--- config.mk ---
export PLATFORM = asap7
export DESIGN_NAME = icache_responder
export DESIGN_NICKNAME = d
export VERILOG_FILES = /design/src/rtl/icache_responder_pkg.sv /design/src/rtl/icache_responder_frame_array.sv /design/src/rtl/icache_responder.sv
export SDC_FILE = /design/constraint.sdc
export NUM_CORES = 1
export LEC_CHECK = 0
export ABC_CLOCK_PERIOD_IN_PS = 613
export BUFFER_PORTS_ARGS = -buffer_cell BUFx2_ASAP7_75t_R
export CELL_PAD_IN_SITES_DETAIL_PLACEMENT = 1
export CELL_PAD_IN_SITES_GLOBAL_PLACEMENT = 1
export CORE_UTILIZATION = 30
export CORNER = TC
export CTS_CLUSTER_SIZE = 12
export DETAILED_ROUTE_END_ITERATION = 10
export HOLD_SLACK_MARGIN = 2.0
export MAX_ROUTING_LAYER = M5
export PLACE_DENSITY = 0.58
export SKIP_LAST_GASP = 1
export SYNTH_ARGS = -nofsm -noshare
export SYNTH_HDL_FRONTEND = slang
export SYNTH_HIERARCHICAL = 1
export SYNTH_MINIMUM_KEEP_SIZE = 0
export SYNTH_SLANG_ARGS = --single-unit
--- constraint.sdc ---
# times in ps, capacitances in fF
create_clock -name CLK -period 613 [get_ports CLK]
set_input_delay 91.95 -clock CLK [delete_from_list [all_inputs] [get_ports CLK]]
set_output_delay 91.95 -clock CLK [all_outputs]
set_load 5 [all_outputs]
--- src/rtl/icache_responder_pkg.sv ---
// Shared types for the instruction cache: CPU word type, address split,
// frame layout and controller states for the default 16-set geometry.
package cpu_types_pkg;
    typedef logic [31:0] word_t;
endpackage

package cache_types_pkg;
    import cpu_types_pkg::*;

    localparam int unsigned ICACHE_SETS  = 16;
    localparam int unsigned ICACHE_IDX_W = $clog2(ICACHE_SETS);
    localparam int unsigned ICACHE_TAG_W = 32 - ICACHE_IDX_W - 2;

    typedef struct packed {
        logic [ICACHE_TAG_W-1:0] tag;
        logic [ICACHE_IDX_W-1:0] idx;
        logic [1:0]              bytoff;
    } icachef_t;

    typedef struct packed {
        logic                    valid;
        logic [ICACHE_TAG_W-1:0] tag;
        word_t                   data;
    } icache_frame_t;

    typedef enum logic {
        IDLE = 1'b0,
        FILL = 1'b1
    } icache_state_t;
endpackage

--- src/rtl/icache_responder_frame_array.sv ---
// Frame storage for the instruction cache: one combinational read port,
// one write port and a clear-all that drops every valid bit.
// Only the valid bits are reset; tag and data storage is left uninitialised.
module icache_frame_array
    import cpu_types_pkg::*;
#(
    parameter int unsigned SETS  = 16,
    parameter int unsigned IDX_W = $clog2(SETS),
    parameter int unsigned TAG_W = 32 - IDX_W - 2
) (
    input  logic             clk_i,
    input  logic             rst_ni,
    input  logic             clear_i,
    input  logic [IDX_W-1:0] ridx_i,
    output logic             rvalid_o,
    output logic [TAG_W-1:0] rtag_o,
    output word_t            rdata_o,
    input  logic             we_i,
    input  logic [IDX_W-1:0] widx_i,
    input  logic [TAG_W-1:0] wtag_i,
    input  word_t            wdata_i
);

    logic [SETS-1:0]  valid_q;
    logic [TAG_W-1:0] tag_q  [SETS];
    word_t            data_q [SETS];

    // Valid bits: clear-all beats a simultaneous write
    always_ff @(posedge clk_i or negedge rst_ni) begin
        if (!rst_ni) begin
            valid_q <= '0;
        end else if (clear_i) begin
            valid_q <= '0;
        end else if (we_i) begin
            valid_q[widx_i] <= 1'b1;
        end
    end

    // Tag/data payload: written on fill, never reset
    always_ff @(posedge clk_i) begin
        if (we_i && !clear_i) begin
            tag_q[widx_i]  <= wtag_i;
            data_q[widx_i] <= wdata_i;
        end
    end

    // Combinational read of the indexed frame
    always_comb begin
        rvalid_o = valid_q[ridx_i];
        rtag_o   = tag_q[ridx_i];
        rdata_o  = data_q[ridx_i];
    end

endmodule

--- src/rtl/icache_responder.sv ---
// Direct-mapped, read-only, one-word-per-block instruction cache between
// the fetch stage and the memory arbiter. Hits answer combinationally in
// IDLE; misses latch the address and fill from memory in FILL.
// Optional feature: define ICACHE_STATS_EN to add hit_count/miss_count.
module icache_responder
    import cpu_types_pkg::*;
    import cache_types_pkg::*;
#(
    parameter int unsigned SETS = 16
) (
    input  logic        CLK,
    input  logic        nRST,
    input  logic        imemREN,
    input  word_t       imemaddr,
    output logic        ihit,
    output word_t       imemload,
    input  logic        flush,
    output logic        iREN,
    output word_t       iaddr,
    input  logic        iwait,
    input  word_t       iload
`ifdef ICACHE_STATS_EN
    ,
    output logic [31:0] hit_count,
    output logic [31:0] miss_count
`endif
);

    localparam int unsigned IDX_W = $clog2(SETS);
    localparam int unsigned TAG_W = 32 - IDX_W - 2;

    icache_state_t    state_q, state_d;
    logic [29:0]      miss_addr_q, miss_addr_d;

    logic [IDX_W-1:0] req_idx;
    logic [TAG_W-1:0] req_tag;
    logic             frame_valid;
    logic [TAG_W-1:0] frame_tag;
    word_t            frame_data;
    logic             hit;
    logic             fill_we;
    logic             unused_bytoff;

    assign req_idx       = imemaddr[IDX_W+1:2];
    assign req_tag       = imemaddr[31:IDX_W+2];
    assign unused_bytoff = ^imemaddr[1:0];

    icache_frame_array #(
        .SETS  (SETS),
        .IDX_W (IDX_W),
        .TAG_W (TAG_W)
    ) u_frames (
        .clk_i    (CLK),
        .rst_ni   (nRST),
        .clear_i  (flush),
        .ridx_i   (req_idx),
        .rvalid_o (frame_valid),
        .rtag_o   (frame_tag),
        .rdata_o  (frame_data),
        .we_i     (fill_we),
        .widx_i   (miss_addr_q[IDX_W-1:0]),
        .wtag_i   (miss_addr_q[29:IDX_W]),
        .wdata_i  (iload)
    );

    // Hit detection and fetch-side outputs
    always_comb begin
        hit      = imemREN && frame_valid && (frame_tag == req_tag) && (state_q == IDLE);
        ihit     = hit;
        imemload = frame_data;
    end

    // Next-state, miss latch and memory-side outputs
    always_comb begin
        state_d     = state_q;
        miss_addr_d = miss_addr_q;
        fill_we     = 1'b0;
        iREN        = 1'b0;
        iaddr       = {miss_addr_q, 2'b00};
        unique case (state_q)
            IDLE: begin
                if (imemREN && !hit && !flush) begin
                    miss_addr_d = imemaddr[31:2];
                    state_d     = FILL;
                end
            end
            FILL: begin
                iREN = 1'b1;
                // flush aborts the fill even when the data arrives this cycle
                if (flush) begin
                    state_d = IDLE;
                end else if (!iwait) begin
                    fill_we = 1'b1;
                    state_d = IDLE;
                end
            end
            default: state_d = IDLE;
        endcase
    end

    // Controller state and latched miss address
    always_ff @(posedge CLK or negedge nRST) begin
        if (!nRST) begin
            state_q     <= IDLE;
            miss_addr_q <= '0;
        end else begin
            state_q     <= state_d;
            miss_addr_q <= miss_addr_d;
        end
    end

`ifdef ICACHE_STATS_EN
    logic [31:0] hit_count_q, miss_count_q;

    // Hit and miss counters; wrap naturally, untouched by flush
    always_ff @(posedge CLK or negedge nRST) begin
        if (!nRST) begin
            hit_count_q  <= '0;
            miss_count_q <= '0;
        end else begin
            if (hit) begin
                hit_count_q <= hit_count_q + 32'd1;
            end
            if (state_q == IDLE && state_d == FILL) begin
                miss_count_q <= miss_count_q + 32'd1;
            end
        end
    end

    assign hit_count  = hit_count_q;
    assign miss_count = miss_count_q;
`endif

endmodule
--- asap7_excerpts/config.mk ---
# From asap7/config.mk (excerpt)
# The design's config.mk overrides what is set with ?=.
export DONT_USE_CELLS          = *x1p*_ASAP7* *xp*_ASAP7*
export DONT_USE_CELLS          += SDF* ICG*
export PLACE_DENSITY ?= 0.60
export MIN_ROUTING_LAYER       ?= M2
export MIN_CLK_ROUTING_LAYER   ?= M4
export MAX_ROUTING_LAYER       ?= M7
--- asap7_excerpts/tech.lef ---
# From asap7/lef/asap7_tech_1x_201209.lef (excerpt)
LAYER M1
  TYPE ROUTING ;
  DIRECTION VERTICAL ;
  PITCH 0.036 ;
  WIDTH 0.018 ;
END M1
LAYER M2
  TYPE ROUTING ;
  DIRECTION HORIZONTAL ;
  WIDTH 0.018 ;
  PITCH 0.045 0.036 ;
END M2
LAYER M3
  TYPE ROUTING ;
  DIRECTION VERTICAL ;
  PITCH 0.036 ;
  WIDTH 0.018 ;
END M3
LAYER M4
  TYPE ROUTING ;
  DIRECTION HORIZONTAL ;
  PITCH 0.048 ;
  WIDTH 0.024 ;
END M4
LAYER M5
  TYPE ROUTING ;
  DIRECTION VERTICAL ;
  PITCH 0.048 ;
  WIDTH 0.024 ;
END M5
LAYER M6
  TYPE ROUTING ;
  DIRECTION HORIZONTAL ;
  PITCH 0.064 ;
  WIDTH 0.032 ;
END M6
LAYER M7
  TYPE ROUTING ;
  DIRECTION VERTICAL ;
  PITCH 0.064 ;
  WIDTH 0.032 ;
  TYPE ROUTING ;
  DIRECTION VERTICAL ;
END M7
# From asap7/lef/asap7sc7p5t_28_R_1x_220121a.lef (excerpt)
SITE asap7sc7p5t
  CLASS CORE ;
  SIZE 0.054 BY 0.270 ;
END asap7sc7p5t
--- asap7_excerpts/setRC.tcl ---
# From asap7/setRC.tcl (excerpt)
# Resistance in kohm and capacitance in fF, per um of wire. Final timing uses extracted values instead.
set_layer_rc -layer M2 -resistance 4.62311E-02 -capacitance 1.84542E-01
set_layer_rc -layer M3 -resistance 3.63251E-02 -capacitance 1.53955E-01
set_layer_rc -layer M4 -resistance 2.03083E-02 -capacitance 1.89434E-01
set_layer_rc -layer M5 -resistance 1.93005E-02 -capacitance 1.71593E-01
set_layer_rc -layer M6 -resistance 1.18619E-02 -capacitance 1.76146E-01
set_layer_rc -layer M7 -resistance 1.25311E-02 -capacitance 1.47030E-01
set_wire_rc -signal -resistance 3.23151E-02 -capacitance 1.73323E-01
set_wire_rc -clock -resistance 5.13971E-02 -capacitance 1.44549E-01
--- asap7_excerpts/cells.lib ---
/* Excerpt of the cell library that the flow read, with its values unchanged. Cells: for some kinds
   of gate, the type with the most total area after synthesis. It also covers part of the worst
   setup path after layout. Delay tables are given for some arcs of that path. Where several tables
   fit an arc's edges, the slowest sets its delay; tables that set no delay on this path are left
   out. All files have the units and conditions of the first. Everything else is left out. */
/* asap7/lib/NLDM/asap7sc7p5t_AO_RVT_TT_nldm_211120.lib.gz */
library (asap7sc7p5t_AO_RVT_TT_nldm_211120) {
  delay_model : table_lookup;
  capacitive_load_unit (1,ff);
  leakage_power_unit : "1pW";
  time_unit : "1ps";
  voltage_unit : "1V";
  nom_temperature : 25;
  nom_voltage : 0.7;
  operating_conditions (PVT_0P7V_25C) {
    process : 1;
    temperature : 25;
    voltage : 0.7;
  }
  cell (AO21x1_ASAP7_75t_R) {
    area : 0.08748;
    leakage_power () {
      value : 121.333;
    }
    pin (Y) {
      direction : output;
      function : "(A1 * A2) + (B)";
      max_capacitance : 46.08;
    }
    pin (A1) {
      direction : input;
      capacitance : 0.556025;
    }
    pin (A2) {
      direction : input;
      capacitance : 0.57002;
    }
    pin (B) {
      direction : input;
      capacitance : 0.570737;
    }
  }
}
/* asap7/lib/NLDM/asap7sc7p5t_INVBUF_RVT_TT_nldm_220122.lib.gz */
library (asap7sc7p5t_INVBUF_RVT_TT_nldm_211120) {
  lu_table_template (delay_template_7x7_x1) {
    variable_1 : input_net_transition;
    variable_2 : total_output_net_capacitance;
  }
  cell (BUFx2_ASAP7_75t_R) {
    area : 0.0729;
    pin (Y) {
      direction : output;
      function : "A";
      max_capacitance : 92.16;
      timing () {
        related_pin : "A";
        timing_sense : positive_unate;
        timing_type : combinational;
        cell_rise (delay_template_7x7_x1) {
          index_1 ("5, 10, 20, 40, 80, 160, 320");
          index_2 ("1.44, 2.88, 5.76, 11.52, 23.04, 46.08, 92.16");
          values ( \
            "17.1391, 20.4947, 26.5415, 38.1179, 60.9729, 106.576, 197.685", \
            "18.9382, 22.2233, 28.3809, 39.8884, 62.7182, 108.327, 199.436", \
            "22.2077, 25.515, 31.5351, 43.0399, 65.9169, 111.526, 202.637", \
            "27.6291, 31.04, 37.1229, 48.6769, 71.4952, 117.088, 208.215", \
            "34.9755, 38.488, 44.615, 56.2311, 79.1033, 124.755, 215.846", \
            "44.65, 48.4698, 54.6971, 66.3408, 89.2373, 135.164, 226.117", \
            "56.8816, 61.3067, 67.9985, 79.7046, 102.412, 148.057, 239.265" \
          );
        }
      }
    }
    pin (A) {
      direction : input;
      capacitance : 0.534279;
    }
  }
}
/* asap7/lib/NLDM/asap7sc7p5t_OA_RVT_TT_nldm_211120.lib.gz */
library (asap7sc7p5t_OA_RVT_TT_nldm_211120) {
  lu_table_template (delay_template_7x7_x1) {
    variable_1 : input_net_transition;
    variable_2 : total_output_net_capacitance;
  }
  cell (OA211x2_ASAP7_75t_R) {
    area : 0.11664;
    leakage_power () {
      value : 158.446;
    }
    pin (Y) {
      direction : output;
      function : "(A1 * B * C) + (A2 * B * C)";
      max_capacitance : 92.16;
    }
    pin (A1) {
      direction : input;
      capacitance : 0.488092;
    }
    pin (A2) {
      direction : input;
      capacitance : 0.516908;
    }
    pin (B) {
      direction : input;
      capacitance : 0.393812;
    }
    pin (C) {
      direction : input;
      capacitance : 0.404454;
    }
  }
  cell (OA33x2_ASAP7_75t_R) {
    area : 0.1458;
    pin (Y) {
      direction : output;
      function : "(A1 * B1) + (A1 * B2) + (A1 * B3) + (A2 * B1) + (A2 * B2) + (A2 * B3) + (A3 * B1) + (A3 * B2) + (A3 * B3)";
      max_capacitance : 92.16;
      timing () {
        related_pin : "A2";
        timing_sense : positive_unate;
        timing_type : combinational;
        when : "(!A1 * !A3 * B1 * B2 * !B3)";
        cell_fall (delay_template_7x7_x1) {
          index_1 ("5, 10, 20, 40, 80, 160, 320");
          index_2 ("1.44, 2.88, 5.76, 11.52, 23.04, 46.08, 92.16");
          values ( \
            "40.1952, 44.6858, 51.7452, 63.2506, 83.4063, 121.436, 196.465", \
            "41.4551, 45.9454, 53.0047, 64.5159, 84.6511, 122.697, 197.727", \
            "43.9112, 48.3979, 55.4549, 66.9661, 87.103, 125.141, 200.182", \
            "48.9388, 53.4201, 60.4654, 71.9837, 92.122, 130.17, 205.201", \
            "57.9186, 62.5372, 69.6828, 81.2595, 101.468, 139.527, 214.585", \
            "72.0469, 76.8705, 84.4179, 96.3675, 116.83, 155.022, 230.139", \
            "92.9763, 98.3158, 106.322, 118.753, 139.629, 177.982, 253.188" \
          );
        }
      }
    }
    pin (A1) {
      direction : input;
      capacitance : 0.515753;
    }
    pin (A2) {
      direction : input;
      capacitance : 0.48583;
    }
    pin (A3) {
      direction : input;
      capacitance : 0.550441;
    }
    pin (B1) {
      direction : input;
      capacitance : 0.548862;
    }
    pin (B2) {
      direction : input;
      capacitance : 0.529477;
    }
    pin (B3) {
      direction : input;
      capacitance : 0.585068;
    }
  }
}
/* asap7/lib/NLDM/asap7sc7p5t_SEQ_RVT_TT_nldm_220123.lib */
library (asap7sc7p5t_SEQ_RVT_TT_nldm_220123) {
  cell (DFFHQNx1_ASAP7_75t_R) {
    area : 0.2916;
    leakage_power () {
      value : 229.737;
    }
    pin (QN) {
      direction : output;
      function : "IQN";
      max_capacitance : 46.08;
    }
    pin (CLK) {
      direction : input;
      capacitance : 0.474736;
    }
    pin (D) {
      direction : input;
      capacitance : 0.558822;
    }
    ff (IQN,IQNN) {
      clocked_on : "CLK";
      next_state : "!D";
    }
  }
}
/* asap7/lib/NLDM/asap7sc7p5t_SIMPLE_RVT_TT_nldm_211120.lib.gz */
library (asap7sc7p5t_SIMPLE_RVT_TT_nldm_211120) {
  lu_table_template (delay_template_7x7_x1) {
    variable_1 : input_net_transition;
    variable_2 : total_output_net_capacitance;
  }
  cell (AND2x4_ASAP7_75t_R) {
    area : 0.1458;
    pin (Y) {
      direction : output;
      function : "(A * B)";
      max_capacitance : 184.32;
      timing () {
        related_pin : "A";
        timing_sense : positive_unate;
        timing_type : combinational;
        cell_fall (delay_template_7x7_x1) {
          index_1 ("5, 10, 20, 40, 80, 160, 320");
          index_2 ("2.88, 5.76, 11.52, 23.04, 46.08, 92.16, 184.32");
          values ( \
            "19.2919, 22.3736, 27.6542, 37.3684, 56.2823, 93.8755, 168.938", \
            "21.0385, 24.1266, 29.4089, 39.1253, 58.0468, 95.6436, 170.705", \
            "24.7494, 27.8549, 33.1097, 42.8362, 61.7515, 99.3478, 174.413", \
            "31.4456, 34.5488, 39.899, 49.642, 68.5522, 106.17, 181.228", \
            "40.9609, 44.3947, 49.9435, 59.8441, 78.7816, 116.308, 191.364", \
            "54.641, 58.378, 64.2611, 74.2872, 93.2623, 130.94, 205.854", \
            "73.4681, 77.7705, 84.2527, 94.7185, 113.777, 151.309, 226.454" \
          );
        }
      }
    }
    pin (A) {
      direction : input;
      capacitance : 1.02282;
    }
    pin (B) {
      direction : input;
      capacitance : 0.986417;
    }
  }
}
# == Cells and area after synthesis, for the excerpt's cell types ==
# synth_cell_usage
cell_type,count,total_area_um2
DFFHQNx1,928,270.605
AO21x1,814,71.209
OA211x2,473,55.171
BUFx2,249,18.152
OA33x2,118,17.204
AND2x4,56,8.165
types not in the excerpt (33),2514,230.174
all cells,5152,670.680

# == Cell delays on the worst setup path of the routed design ==
# Loads are pin plus wire capacitance. Wire resistance can move a delay away from a plain table lookup.
# layout_launch
kind,input -> output
port_arrival_ps,92.0
# layout_path_arcs
cell_type,arc,edge_in_out,input_wire_delay_ps,in_slew_ps,fanout,output_load_fF,arc_delay_ps,out_arrival_ps
BUFx8,A -> Y,fall -> fall,0.1,0.2,11,20.01,25.6,117.6
BUFx24,A -> Y,fall -> fall,12.4,48.5,87,77.21,45.0,174.9
OA211x2,A2 -> Y,fall -> fall,25.8,92.2,1,0.53,53.0,253.7
OA33x2,A2 -> Y,fall -> fall,0.0,13.4,1,1.69,43.0,296.7
AND2x4,A -> Y,fall -> fall,0.3,18.6,3,3.56,24.6,321.6
AO22x1,A1 -> Y,fall -> fall,1.0,12.0,1,0.94,28.1,350.8
OR4x1,A -> Y,fall -> fall,0.1,12.8,1,1.24,36.1,386.9
NOR2x1,B -> Y,fall -> rise,0.1,17.8,1,0.83,12.2,399.3
AND5x1,A -> Y,rise -> rise,0.1,14.2,1,0.95,37.5,436.8
AND5x1,A -> Y,rise -> rise,0.1,18.2,1,1.01,38.6,475.6
BUFx2,A -> Y,rise -> rise,0.1,18.8,1,5.32,29.9,505.6
# layout_path_end
arrival_time_ps,506.2
t_required_ps,521.0
setup_slack_ps,14.8

==> results.sh <==
export IMPL_cts_path_max_buffers=3
export IMPL_antenna_left=0
export IMPL_ys_seq_elements=975
export IMPL_design_final_nets=5130
export IMPL_synthDistinctLibCells=39
export IMPL_outcome="finished clean"
export IMPL_initial_cell_density_of_the_core_pct=30.2
export IMPL_timing_reg2reg_setup_slack_ps=167
export IMPL_critical_path_cell_chain="BUFx8, BUFx24, OA211x2, OA33x2, AND2x4, AO22x1, OR4x1, NOR2x1, AND5x1, AND5x1, BUFx2"
export IMPL_grt_start_max_net_pins=137
export IMPL_whs_path_depth=3
export IMPL_detailedRoute_firstPassIterationCount=4
export IMPL_drive_gt1_share_pct=26.8
export IMPL_rr_worst_depth=11
export IMPL_vias_in_the_first_global_route=41400
export IMPL_post_synth_top_area_cell="DFFHQNx1_ASAP7_75t_R"
export IMPL_post_route_worst_setup_slack_ps=14.8
export IMPL_slowest_stage_delay_cp_ps=53
export IMPL_synth_top_cell_area_share_pct=40.3
export IMPL_critPathSlowestCell="OA211x2_ASAP7_75t_R"
export IMPL_max_clock_freq_mhz=1670
export IMPL_hpwlAfterDp_mm=9.83
export IMPL_wire_length_per_cell_um=3.26
export IMPL_wire_length_of_the_first_global_routing_pass_mm=25.7
export IMPL_drtIter0Drc=1175
export IMPL_synthesis_area_per_instance_sq_um=0.130
export IMPL_setup_tns_ps=0
export IMPL_final_util_pct=31.7
export IMPL_clockRootBuffer="BUFx16f_ASAP7_75t_R"
export IMPL_worst_hold_path_type="input port to flop"
export IMPL_port_buffers=130
export IMPL_path_common_cell="AND5x1_ASAP7_75t_R"
export IMPL_crit_type="input port to output port"
export IMPL_power_total_mw=5.79
export IMPL_synthesis_instances=5152
export IMPL_core_area_sq_um=2220
export IMPL_design_portCount=135
export IMPL_worst_min_path_start="imemaddr[24]"
export IMPL_vias=45100
export IMPL_cts_repair_timing_setup_buffer_count=0
export IMPL_floorplan_die_height_um=49.3
export IMPL_cts_tree="built"
export IMPL_worst_ep_required_time_ps=521
export IMPL_grt_remaining_overflow=0
export IMPL_die_area_sq_um=2430
export IMPL_netlist_top_cells_area="DFFHQNx1_ASAP7_75t_R (40%), AO21x1_ASAP7_75t_R (11%), OA211x2_ASAP7_75t_R (8.2%)"
export IMPL_period_share_pct=97.6
export IMPL_area_of_the_multi_input_gates_sq_um=310
export IMPL_cts_htree_levels=3
export IMPL_slew_limit_headroom_pct=10.8
export IMPL_crit_path_max_fanout=87
export IMPL_clk_latency_ps=102
export IMPL_rsz0062_at_grt="false"
export IMPL_synth_seq_area_share_pct=43.0
export IMPL_pre_cts_ws_ps=26.8
export IMPL_die_width_um=49.3
export IMPL_fin_worst_skew_ps=13.2
export IMPL_crit_arrival_ps=506
export IMPL_layout_area_seq_sq_um=288
export IMPL_fin_crit_ps=598
export IMPL_drv_cap=0
export IMPL_grt_total_usage_pct=11.2
export IMPL_final_fill_count=11600
export IMPL_timing_rr_end="miss_addr_q[0]$_DFFE_PN0P_"
export IMPL_crit_path_start_kind="input port"
export IMPL_drt_drc_violations_left=0
export IMPL_std_cell_rows=174
export IMPL_route_detailed_vias_per_inst=8.17
export IMPL_cts_sinks=975
export IMPL_antenna_diode_count=0
export IMPL_pins_over_their_slew_limit=0
export IMPL_worst_hold_path_endpoint="miss_addr_q[22]$_DFFE_PN0P_"
export IMPL_ys_dominant_reg_cell="DFFHQNx1_ASAP7_75t_R"
export IMPL_cts_inserted_buffers=91
export IMPL_finalInstanceArea_sq_um=703
export IMPL_async_set_or_reset_register_ratio_after_synthesis_pct=4.82
export IMPL_end_kind="output port"
export IMPL_routed_wl_mm=18.0
export IMPL_finalHoldViolCount=0
export IMPL_leakagePower_nw=654
export IMPL_timing_rr_start="u_frames/tag_q[14][24]$_DFFE_PP_"
export IMPL_max_slew_worst_pin_slew_ps=285
export IMPL_ys_warnings_count=33
export IMPL_postPlaceCellArea_sq_um=661
export IMPL_pwr_density_cell_nw_per_um2=8240
export IMPL_setup_viol=0
export IMPL_gp_routability_congestion=0.581
export IMPL_cts_clk_slew_worst_paths_ps=13
export IMPL_netlist_area_sq_um=671
export IMPL_area_growth_syn_to_layout_pct=4.78
export IMPL_worst_ir_drop_on_vdd_v=0.00305
## stage by stage
stage / std cells / hold slack (ps)
after floorplan: 5198 / 55.2
after detailed placement: 5402 / 57.1
after CTS: 5516 / 3.32
after global placement: 5402 / 56.7
final: 5516 / 19.6
after global routing: 5516 / 12.3
## worst max-delay path, delay by kind of cell
kind | cells | cell delay [ps]
buf+inv | 3 | 100
simple gates | 5 | 149
compound gates | 3 | 124
## state kept, by name, indices dropped and copies added (netlist names)
signal            count
u_frames/tag_q      416
miss_addr_q          30
state_q               1
u_frames/valid_q     16
u_frames/data_q     512
## logic make-up after synthesis
group / Yosys count / synth area share (%)
flops: 975 / 43.0
simple gates: 1426 / 19.2
compound gates: 1706 / 26.6
other cells: 3 / 0.0196
buf+inv: 1027 / 10.8
xor+xnor: 15 / 0.359
## how the worst max path moves through the flow
| stage | start | cells after the start | end |
|---|---|---|---|
| after floorplan | imemaddr[2] | 12 | ihit |
| after global placement | imemaddr[2] | 11 | ihit |
| after detailed placement | imemaddr[2] | 11 | ihit |
| after CTS | imemaddr[2] | 11 | ihit |
| after global routing | imemaddr[3] | 9 | imemload[16] |
| final | imemaddr[3] | 11 | ihit |
## what timing repair did
| action | 4_1_cts | 5_1_grt |
|---|---|---|
| endpoints found under the hold margin | 2 | 0 |
| setup endpoints to repair | 0 | 4 |
| hold buffers | 2 | 0 |
| resized for setup | 0 | 2 |
## cells in the mapped netlist (2+ instances only)
cell type,instances
AND2x2_ASAP7_75t_R,184
AND2x4_ASAP7_75t_R,56
AND3x1_ASAP7_75t_R,116
AND4x1_ASAP7_75t_R,8
AND5x1_ASAP7_75t_R,17
AO21x1_ASAP7_75t_R,814
AO21x2_ASAP7_75t_R,130
AO22x1_ASAP7_75t_R,6
AO32x1_ASAP7_75t_R,2
AOI21x1_ASAP7_75t_R,117
AOI22x1_ASAP7_75t_R,10
BUFx12f_ASAP7_75t_R,23
BUFx2_ASAP7_75t_R,249
BUFx3_ASAP7_75t_R,80
BUFx4_ASAP7_75t_R,3
BUFx4f_ASAP7_75t_R,55
BUFx6f_ASAP7_75t_R,75
DFFASRHQNx1_ASAP7_75t_R,47
DFFHQNx1_ASAP7_75t_R,928
INVx1_ASAP7_75t_R,538
INVx2_ASAP7_75t_R,3
NAND2x1_ASAP7_75t_R,494
NOR2x1_ASAP7_75t_R,527
OA211x2_ASAP7_75t_R,473
OA22x2_ASAP7_75t_R,5
OA33x2_ASAP7_75t_R,118
OAI22x1_ASAP7_75t_R,29
OR2x2_ASAP7_75t_R,3
OR3x1_ASAP7_75t_R,17
OR4x1_ASAP7_75t_R,2
TIEHIx1_ASAP7_75t_R,2
XNOR2x2_ASAP7_75t_R,14
## where the power goes
group          total [mW]  internal (mW)  switching, mW  leakage (nW)
combinational       0.990          0.505          0.485           377
clock                2.26           1.51          0.746          67.1
sequential           2.55           2.36          0.184           210
total                5.79           4.38           1.41           654
## placed cells by master (no fill, tap or decap), types with 5 or more instances in the layout
| cell type | instances |
|---|---|
| AO21x2_ASAP7_75t_R | 130 |
| BUFx24_ASAP7_75t_R | 86 |
| TIEHIx1_ASAP7_75t_R | 47 |
| BUFx10_ASAP7_75t_R | 10 |
| OA22x2_ASAP7_75t_R | 5 |
| NOR2x1_ASAP7_75t_R | 527 |
| NAND2x1_ASAP7_75t_R | 493 |
| AND5x1_ASAP7_75t_R | 17 |
| AND4x1_ASAP7_75t_R | 8 |
| BUFx16f_ASAP7_75t_R | 9 |
| BUFx6f_ASAP7_75t_R | 41 |
| DFFHQNx1_ASAP7_75t_R | 928 |
| OA33x2_ASAP7_75t_R | 118 |
| DFFASRHQNx1_ASAP7_75t_R | 47 |
| AO21x1_ASAP7_75t_R | 814 |
| AND3x1_ASAP7_75t_R | 116 |
| BUFx3_ASAP7_75t_R | 70 |
| BUFx2_ASAP7_75t_R | 144 |
| AOI22x1_ASAP7_75t_R | 10 |
| OA211x2_ASAP7_75t_R | 473 |
| OR3x1_ASAP7_75t_R | 17 |
| OAI22x1_ASAP7_75t_R | 29 |
| AND2x2_ASAP7_75t_R | 184 |
| AOI21x1_ASAP7_75t_R | 117 |
| INVx1_ASAP7_75t_R | 537 |
| AND2x4_ASAP7_75t_R | 56 |
| AO22x1_ASAP7_75t_R | 6 |
| XNOR2x2_ASAP7_75t_R | 14 |
## layout make-up
type,instances,area share (%)
multi-input combinational,3147,44.0
sequential,975,41.0
clock buffer,110,5.88
timing repair buffer,255,3.48
inverter,542,3.39
tap,436,1.81
tie,49,0.305
clock inverter,2,0.0415
## routing by layer
layer	routed length (um)	global-route usage, %	up-vias	share of wire [%]
M7	0	-	-	0
M6	0	-	0	0
M5	367	1.31	0	2.0
M4	1020	1.64	233	5.7
M3	8390	17.2	1698	47
M2	8190	21.7	26100	46
M1	-	-	17000	-
Power figures use the tool's default switching activity.
